$ cat src/rtl/sec_zone_controller.sv
// Four-zone security controller: alert latching, round-robin guard dispatch,
// emergency output sequencing with hold timers, and the access-code door FSM.
module sec_zone_controller #(
    parameter logic [11:0] CODE        = 12'd123,
    parameter int          MAX_TRIES   = 3,
    parameter int          LOCK_CYCLES = 16,
    parameter int          DOOR_CYCLES = 4,
    parameter int          ALARM_HOLD  = 8
) (
    input  logic        clk,
    input  logic        rst,
    input  logic        fire,
    input  logic        earth_quake,
    input  logic [3:0]  mds_evt,
    input  logic [3:0]  cam_evt,
    input  logic        code_valid,
    input  logic [11:0] access_code,
    input  logic        guard_ack,
    output logic [3:0]  sec,
    output logic        dispatch_valid,
    output logic [3:0]  pending,
    output logic        door,
    output logic        lockout,
    output logic        fire_alarm,
    output logic        fire_exit,
    output logic        fire_dept_alert,
    output logic        server_backup_signal
);

    localparam int HOLD_W = $clog2(ALARM_HOLD + 1);
    localparam int DOOR_W = $clog2(DOOR_CYCLES + 1);
    localparam int LOCK_W = $clog2(LOCK_CYCLES + 1);

    typedef enum logic {ARB_IDLE = 1'b0, ARB_GRANT = 1'b1} arb_state_t;
    typedef enum logic [1:0] {ACC_READY = 2'd0, ACC_OPEN = 2'd1, ACC_LOCKED = 2'd2} acc_state_t;

    function automatic logic [3:0] onehot4(input logic [1:0] z);
        onehot4 = 4'b0001 << z;
    endfunction

    // Lowest rotational offset from ptr wins, so scan offsets from far to near.
    function automatic logic [1:0] rr_pick(input logic [3:0] req, input logic [1:0] ptr);
        logic [1:0] idx;
        rr_pick = ptr;
        for (int k = 3; k >= 0; k--) begin
            idx = ptr + 2'(k);
            if (req[idx]) begin
                rr_pick = idx;
            end
        end
    endfunction

    logic [HOLD_W-1:0] hold_cnt_r;
    logic [HOLD_W-1:0] fire_cnt_r;
    logic              emg_s;
    logic              fire_seen_s;
    arb_state_t        arb_state_r;
    logic [1:0]        rr_ptr_r;
    logic [1:0]        zone_r;
    logic [1:0]        pick_s;
    logic [3:0]        clr_mask_s;
    acc_state_t        acc_state_r;
    logic [DOOR_W-1:0] door_cnt_r;
    logic [LOCK_W-1:0] lock_cnt_r;
    logic [2:0]        tries_r;
    logic              code_ok_s;
    logic              open_next_s;

    // Combinational emergency status, arbitration pick and ack-driven clear mask.
    always_comb begin
        emg_s       = fire | earth_quake | (hold_cnt_r != {HOLD_W{1'b0}});
        fire_seen_s = fire | (fire_cnt_r != {HOLD_W{1'b0}});
        pick_s      = rr_pick(pending, rr_ptr_r);
        code_ok_s   = (access_code == CODE);
        if ((arb_state_r == ARB_GRANT) && guard_ack && !emg_s) begin
            clr_mask_s = onehot4(zone_r);
        end else begin
            clr_mask_s = 4'd0;
        end
        if ((acc_state_r == ACC_READY) && code_valid && code_ok_s) begin
            open_next_s = 1'b1;
        end else if ((acc_state_r == ACC_OPEN) && (door_cnt_r > DOOR_W'(1))) begin
            open_next_s = 1'b1;
        end else begin
            open_next_s = 1'b0;
        end
    end

    // Emergency hold timers and registered alarm/door outputs.
    always_ff @(posedge clk) begin
        if (rst) begin
            hold_cnt_r           <= {HOLD_W{1'b0}};
            fire_cnt_r           <= {HOLD_W{1'b0}};
            fire_alarm           <= 1'b0;
            fire_exit            <= 1'b0;
            server_backup_signal <= 1'b0;
            fire_dept_alert      <= 1'b0;
            door                 <= 1'b0;
        end else begin
            if (fire | earth_quake) begin
                hold_cnt_r <= HOLD_W'(ALARM_HOLD);
            end else if (hold_cnt_r != {HOLD_W{1'b0}}) begin
                hold_cnt_r <= hold_cnt_r - HOLD_W'(1);
            end
            if (fire) begin
                fire_cnt_r <= HOLD_W'(ALARM_HOLD);
            end else if (fire_cnt_r != {HOLD_W{1'b0}}) begin
                fire_cnt_r <= fire_cnt_r - HOLD_W'(1);
            end
            fire_alarm           <= emg_s;
            fire_exit            <= emg_s;
            server_backup_signal <= emg_s;
            fire_dept_alert      <= fire_seen_s;
            door                 <= emg_s | open_next_s;
        end
    end

    // Alert latch: new events are OR-ed in after the clear, so set wins.
    always_ff @(posedge clk) begin
        if (rst) begin
            pending <= 4'd0;
        end else begin
            pending <= (pending & ~clr_mask_s) | mds_evt | cam_evt;
        end
    end

    // Guard-dispatch arbiter; an emergency aborts any grant without clearing the alert.
    always_ff @(posedge clk) begin
        if (rst) begin
            arb_state_r    <= ARB_IDLE;
            rr_ptr_r       <= 2'd0;
            zone_r         <= 2'd0;
            sec            <= 4'd0;
            dispatch_valid <= 1'b0;
        end else begin
            case (arb_state_r)
                ARB_IDLE: begin
                    if (!emg_s && (pending != 4'd0)) begin
                        zone_r         <= pick_s;
                        sec            <= onehot4(pick_s);
                        dispatch_valid <= 1'b1;
                        arb_state_r    <= ARB_GRANT;
                    end
                end
                ARB_GRANT: begin
                    if (emg_s) begin
                        sec            <= 4'd0;
                        dispatch_valid <= 1'b0;
                        arb_state_r    <= ARB_IDLE;
                    end else if (guard_ack) begin
                        rr_ptr_r       <= zone_r + 2'd1;
                        sec            <= 4'd0;
                        dispatch_valid <= 1'b0;
                        arb_state_r    <= ARB_IDLE;
                    end
                end
                default: begin
                    sec            <= 4'd0;
                    dispatch_valid <= 1'b0;
                    arb_state_r    <= ARB_IDLE;
                end
            endcase
        end
    end

    // Access-code FSM with retry counting and timed lockout.
    always_ff @(posedge clk) begin
        if (rst) begin
            acc_state_r <= ACC_READY;
            door_cnt_r  <= {DOOR_W{1'b0}};
            lock_cnt_r  <= {LOCK_W{1'b0}};
            tries_r     <= 3'd0;
            lockout     <= 1'b0;
        end else begin
            case (acc_state_r)
                ACC_READY: begin
                    if (code_valid) begin
                        if (code_ok_s) begin
                            acc_state_r <= ACC_OPEN;
                            door_cnt_r  <= DOOR_W'(DOOR_CYCLES);
                            tries_r     <= 3'd0;
                        end else if ((tries_r + 3'd1) == 3'(MAX_TRIES)) begin
                            acc_state_r <= ACC_LOCKED;
                            lock_cnt_r  <= LOCK_W'(LOCK_CYCLES);
                            tries_r     <= 3'd0;
                            lockout     <= 1'b1;
                        end else begin
                            tries_r <= tries_r + 3'd1;
                        end
                    end
                end
                ACC_OPEN: begin
                    if (door_cnt_r <= DOOR_W'(1)) begin
                        acc_state_r <= ACC_READY;
                        door_cnt_r  <= {DOOR_W{1'b0}};
                    end else begin
                        door_cnt_r <= door_cnt_r - DOOR_W'(1);
                    end
                end
                ACC_LOCKED: begin
                    if (lock_cnt_r <= LOCK_W'(1)) begin
                        acc_state_r <= ACC_READY;
                        lock_cnt_r  <= {LOCK_W{1'b0}};
                        lockout     <= 1'b0;
                    end else begin
                        lock_cnt_r <= lock_cnt_r - LOCK_W'(1);
                    end
                end
                default: begin
                    acc_state_r <= ACC_READY;
                    lockout     <= 1'b0;
                end
            endcase
        end
    end

endmodule

$ cat config.mk
export PLATFORM = ihp-sg13g2
export DESIGN_NAME = sec_zone_controller
export DESIGN_NICKNAME = d
export VERILOG_FILES = /design/src/rtl/sec_zone_controller.sv
export SDC_FILE = /design/constraint.sdc
export NUM_CORES = 1
export LEC_CHECK = 0
export BUFFER_PORTS_ARGS = -buffer_cell sg13g2_buf_2
export CAP_MARGIN = 20
export CORE_ASPECT_RATIO = 1.75
export CORE_UTILIZATION = 35
export DETAILED_ROUTE_END_ITERATION = 16
export SLEW_MARGIN = 20
export SYNTH_ARGS = -nofsm -noshare
export SYNTH_HDL_FRONTEND = slang
export SYNTH_SLANG_ARGS = --single-unit
$ cat constraint.sdc
create_clock -name clk -period 3.5 [get_ports clk]
set_clock_uncertainty 0.1 [all_clocks]
set_input_delay 0.175 -clock clk [delete_from_list [all_inputs] [get_ports clk]]
set_output_delay 0.175 -clock clk [all_outputs]
set_load 0.02 [all_outputs]
==> impl_metrics.tcl, run 1 <==
set metrics [dict create \
    outcome "finished, final reports clean" \
    ys_types 27 \
    grt_overflow_total 0 \
    synth_cells 230 \
    n_antenna_cell 0 \
    synth_top_area_frac 0.529 \
    drive_above_1_share 0.161 \
    netlist_area_um2 3610 \
    cp_data_arrival_time_ps 1350 \
    synthTopCellsByCount "dfrbpq_1, o21ai_1, a21oi_1" \
    placement.io_buffers 40 \
    dp_worst_setup_slack_ps 2100 \
    critical_path.startpoint "hold_cnt_r[2]" \
    max_freq_mhz 741 \
    final_area_um2 4370 \
    regArea_um2 1910 \
    cts_root_buf "buf_4" \
    r2r-start "hold_cnt_r[2]" \
    die_h_um 169 \
    final_nets 343 \
    cp_slowest_cell "nor4_1" \
    min_path_cells 2 \
    hold_class "primary input to flop" \
    yosysMostFrequentCell "dfrbpq_1" \
    setup_ws_ps 2150 \
    cts_made_buffers 9 \
    clockBufferDepth 2 \
    crit_fanout 7 \
    crit_type "flop to flop" \
    wl_metal4_um 163 \
    core_um2 10100 \
    ys_ff_latch 39 \
    cts_sinks 39 \
    avgSynthCellArea_um2 15.7 \
    drtIter0Drc 94 \
    grt_max_degree 9 \
    dieArea_um2 18900 \
    worst_pin_slew_ps 297 \
    holdWs_ps 29.3 \
    viasPerCell 5.40 \
    ios 41 \
    holdBufCountCts 0 \
    path_cells "nor4_1, and2_1, nand2_1, o21ai_1, a21oi_1" \
    place_congestion 0.522 \
    reg2reg_to "pending[2]" \
    drv_cap 0 \
    grt_first_pass_wirelength_mm 10.2 \
    finalHoldViolCount 0 \
    synth_flop_cell "dfrbpq_1" \
    yosysTopAreaCell "dfrbpq_1" \
    placed_area_um2 4230 \
    antenna_found_initial 0 \
    metal3WireLength_mm 2.26 \
    finalCriticalPeriod_ps 1350 \
    vias 1705 \
    r2r_slack_ps 2150 \
    synthToLayoutAreaGrowth_pct 21.0 \
    fin_setup_tns_ps 0 \
    die_w_um 112 \
    clk_latency_ps 220 \
    synth.area.top_cells "dfrbpq_1, o21ai_1, a21oi_1" \
    wl_mm 6.27 \
    cts_max_level 3 \
    fill_cells 648 \
    initial_utilization 0.358 \
    rows 35 \
    clk_pin_slew_ps 40 \
    setup.worst_path.start_class "flop" \
    finalPower_uw 883 \
    cts_setup_buffers 0 \
    first_global_vias 1685 \
    rr_worst_depth 5 \
    seq_area_frac_synth 0.529 \
    slew_violations 0 \
    final_antenna_net_count 0 \
    cp-end-kind "flop" \
    power_density_nw_per_um2 202 \
    p_leak_uw 0.370 \
    drc 0 \
    wl_per_cell_um 19.8 \
    endpoint "pending[2]" \
    fin_crit_sh 0.385 \
    postCtsResizedCells 0 \
    finalSetupViolCount 0 \
    max-vdd-ir-drop_mv 1.81 \
    firstDrtPassIters 4 \
    drv_fanout 0 \
    dp.final_hpwl_mm 4.99 \
    tapCellCount 0 \
    multiInputGateArea_um2 1550 \
    grt_usage 0.0492 \
    cts_tree "built" \
    yosys_warnings 1 \
    rsz0062_at_grt "false" \
    required_ps 3500 \
    wl_metal2_mm 3.84 \
    max_stage_delay_ps 270 \
    slew_headroom 0.882 \
]
worst min-delay path by stage:
stage	end	slack (ps)	startpoint
final	fire_cnt_r[1]	30	fire
after floorplan	fire_cnt_r[1]	130	fire
after global routing	fire_cnt_r[2]	10	fire
after detailed placement	fire_cnt_r[0]	170	fire_cnt_r[0]
after global placement	fire_cnt_r[0]	170	fire_cnt_r[0]
after CTS	fire_cnt_r[1]	20	fire
registers in the layout, indices dropped and copies added (netlist names):
signal / flops
acc_state_r: 2
arb_state_r: 1
dispatch_valid: 1
door: 1
door_cnt_r: 3
fire_cnt_r: 4
fire_dept_alert: 1
hold_cnt_r: 4
lock_cnt_r: 5
lockout: 1
pending: 4
rr_ptr_r: 2
sec: 4
server_backup_signal: 1
tries_r: 3
zone_r: 2
cells by family (layout without fill, tap and decap cells):
group | after synthesis | after routing | share of synthesized area
flip-flops | 39 | 39 | 0.529
AND/OR/NAND/NOR | 105 | 105 | 0.260
AO/OA/AOI/OAI | 60 | 60 | 0.161
XOR/XNOR | 1 | 1 | 0.00402
buffers and inverters | 23 | 71 | 0.0387
other | 1 | 39 | 0.00201
multiplexers | 1 | 1 | 0.00502
per-layer routing:
layer | track usage | vias to the layer above | share of wire
Metal2 | 0.147 | 710 | 0.61
Metal3 | 0.0604 | 35 | 0.36
Metal5 | 0 | - | 0
Metal4 | 0 | 0 | 0.026
Metal1 | - | 960 | -
cell usage in the layout (no fill, tap or decap):
master    instances
buf_4             9
nor2b_1           6
mux2_1            1
and4_1            1
nand3_1           2
nor4_2            1
nand2b_1         12
nor2_1           21
dfrbpq_1         39
nand3b_1          5
a21oi_1          25
nor4_1           10
nand2_1          22
a22oi_1           1
buf_1             5
and2_1            7
a221oi_1          6
or3_1             2
xor2_1            1
or2_1             6
tiehi            39
buf_2            40
inv_1            17
nand4_1           1
o21ai_1          27
nor2_2            1
nor3_1            8
a21o_1            1
layout make-up:
class,count,share of cell area
inverter,16,0.0199
sequential,39,0.437
multi-input combinational,167,0.356
clock inverter,1,0.00125
tie,39,0.0648
clock buffer,9,0.0299
timing repair buffer,45,0.0913
power by group:
group	switching, uW	total [uW]	internal, uW
clock	96.0	191	95.0
sequential	8.97	626	617
combinational	37.2	64.9	27.6
total	142	883	740
per-stage QoR:
stage / std cells / utilization
final: 316 / 0.433
after global routing: 316 / 0.433
after CTS: 316 / 0.433
after detailed placement: 306 / 0.419
after global placement: 306 / 0.419
after floorplan: 268 / -
critical path, delay by kind of cell, from the launching register on:
kind            cells  cell delay [ps]
simple gates        3              680
compound gates      2              230
flops               1              220
(Power assumes the default switching activity.)
==> run 2, diff against run 1 <==
Settings changed: ABC_AREA set to 1.
Clock period 3.5 ns to 1.18 ns, I/O delays scaled along.
==> impl_metrics.tcl, run 2 <==
set metrics [dict create \
    hold_end "door_cnt_r[2]" \
    outcome "finished with violations" \
    p_comb_frac 0.108 \
    stdcell_count 406 \
    rows 36 \
    first_global_vias 1946 \
    drtIter0Drc 139 \
    power_density_nw_per_um2 528 \
    grtUsagemetal3 0.0598 \
    netlist_area_um2 3880 \
    cp_slowest_cell "dfrbpq_2" \
    final_antenna_net_count 0 \
    synth_flop_cell "dfrbpq_1" \
    power_frac_clock 0.212 \
    hold_class "primary input to flop" \
    grt_usage 0.0548 \
    die_w_um 115 \
    top_usage_layer "Metal2" \
    dieArea_um2 20000 \
    violations "negative setup slack" \
    die_h_um 174 \
    synth_top_area_frac 0.493 \
    tapCellCount 0 \
    holdWs_ps 20.0 \
    initial_utilization 0.360 \
    min_path_cells 3 \
    required_ps 1190 \
    p_int_uw 2260 \
    slew_headroom 0.917 \
    crit_fanout 4 \
    max_freq_mhz 810 \
    rr_worst_depth 10 \
    finalSetupViolCount 7 \
    max_stage_delay_ps 190 \
    final_nets 433 \
    firstDrtPassIters 4 \
    setup.worst_path.start_class "flop" \
    yosysMostFrequentCell "nand2_1" \
    cts_max_level 3 \
    yosys_warnings 1 \
    p_seq_frac 0.680 \
    r2r-start "hold_cnt_r[1]" \
    clk_pin_slew_ps 40 \
    grt_first_pass_wirelength_mm 12.1 \
    cts_sinks 39 \
    place_congestion 0.452 \
    placement.io_buffers 40 \
    synth_cells 276 \
    ios 41 \
    metal3WireLength_mm 2.16 \
    grt_max_degree 9 \
    drive_above_1_share 0.249 \
    drv_fanout 0 \
    power.switching_uw 489 \
    synthToLayoutAreaGrowth_pct 34.4 \
    reg2reg_to "sec[1]" \
    core_um2 10800 \
    wl_metal4_um 245 \
    cts_tree "built" \
    min_from "rst" \
    ys_types 24 \
    crit_path_frequent_cell "nand2_2" \
    p_leak_uw 0.368 \
    avgSynthCellArea_um2 14.0 \
    n_antenna_cell 0 \
    crit_family "simple AND/OR/NAND/NOR gates" \
    viasPerCell 5.03 \
    drv_cap 0 \
    fin_crit_sh 1.05 \
    cp-end-kind "flop" \
    drc 0 \
    largest_reg_flops 5 \
    wl_mm 7.56 \
    setup_ws_ps -53.9 \
    mostFrequentLayoutCell "nand2_1" \
    vias 2042 \
    finalPower_uw 2750 \
    wl_per_cell_um 18.6 \
    top_register "lock_cnt_r" \
    synthTopCellsByCount "nand2_1, dfrbpq_1, a21oi_1" \
    synth.area.top_cells "dfrbpq_1, nand2_1, a21oi_1" \
    path_cells "nor2_2, nand3b_1, nor2b_2, nand2_2, nand2_2, nand2_2, buf_1, nor2_2, nand3_1, a21oi_1" \
    grtUsagemetal4 0.00181 \
    r2r_slack_ps -50 \
    grt_use_metal2 0.168 \
    worst-path-buf-inv 1 \
    dp.final_hpwl_mm 5.66 \
    seq_area_frac_synth 0.493 \
    clockBufferDepth 2 \
    crit_type "flop to flop" \
    ys_ff_latch 39 \
    cts_root_buf "buf_4" \
    antenna_found_initial 0 \
    wl_metal2_mm 5.15 \
    worst_pin_slew_ps 208 \
    grt_overflow_total 0 \
    p_sw_frac 0.177 \
    cp_data_arrival_time_ps 1240 \
    rsz0062_at_grt "true" \
    cts_made_buffers 9 \
    place_inst 364 \
    finalHoldViolCount 0 \
    finalCriticalPeriod_ps 1230 \
    clk_latency_ps 230 \
    max-vdd-ir-drop_mv 4.12 \
    yosysTopAreaCell "dfrbpq_1" \
    slew_violations 0 \
    mostFrequentLayoutCells "nand2_1, buf_2, tiehi, dfrbpq_1, a21oi_1" \
]
## run 2: cell count changes after synthesis, sizes merged, moves of 7 or more
cell / delta
o21ai: -10
nand2: +52
nand3: +11
nor4: -11
nand2b: -7
and2: -7
a21oi: +9
nor2: +15
inv: +11
## run 2: stage by stage
| stage | area [um2] | setup TNS, ps | setup slack, ps | utilization |
|---|---|---|---|---|
| after detailed placement | 4580 | -191 | -52.2 | 0.425 |
| after global placement | 4580 | -1.89 | -1.51 | 0.425 |
| final | 5210 | -169 | -53.9 | 0.484 |
| after global routing | 5210 | -1520 | -145 | 0.484 |
| after CTS | 5100 | -0.708 | -0.708 | 0.473 |
| after floorplan | 4150 | 0 | 71.9 | - |
## run 2: worst register-to-register path: cells and delay by family (launching register included)
family | cells | stage delay (ps)
AOI/OAI and AO/OA | 1 | 70
buffers and inverters | 1 | 100
DFF | 1 | 190
and+or+nand+nor | 8 | 650
## run 2: kinds of logic after synthesis
logic type	share of synthesized area
other cells	0.00187
compound gates	0.129
buf+inv	0.0552
flops	0.493
simple gates	0.295
xor+xnor	0.0262
## run 2: final cells by class
cell class	count	area [um2]
clock buffer	9	131
clock inverter	1	5.44
fill	673	5570
inverter	27	156
multi-input combinational	203	1850
sequential	39	1920
tie	39	283
timing repair buffer	88	869
## run 2: per-layer routing
layer | vias up | share of wire
Metal4 | 4 | 0.032
Metal3 | 37 | 0.29
Metal5 | - | 0.00040
Metal2 | 858 | 0.68
Metal1 | 1143 | -
## run 2: what timing repair did
action | 4_1_cts | 5_1_grt
hold endpoints to repair | 10 | 0
resized for setup | 21 | 18
hold buffers | 12 | 0
setup buffers | 15 | 15
setup endpoints to repair | 10 | 20
gates cloned | 0 | 0
pin swaps | 17 | 16
## run 2: power groups by stage
stage / clock network [uW] / registers (uW) / logic [uW]
after floorplan: 0 / 1900 / 135
after global placement: 0 / 1890 / 232
after detailed placement: 0 / 1890 / 236
after CTS: 603 / 1870 / 281
after global routing: 656 / 1870 / 333
final: 584 / 1870 / 298
## run 2: how the worst max path moves through the flow
stage,cells past startpoint,to,startpoint
3_5_place_dp,10,sec[2],rr_ptr_r[0]
4_1_cts,9,sec[2],hold_cnt_r[1]
3_3_place_gp,10,sec[3],rr_ptr_r[0]
6_report,10,sec[1],hold_cnt_r[1]
5_1_grt,10,sec[1],hold_cnt_r[1]
2_1_floorplan,9,sec[2],hold_cnt_r[0]
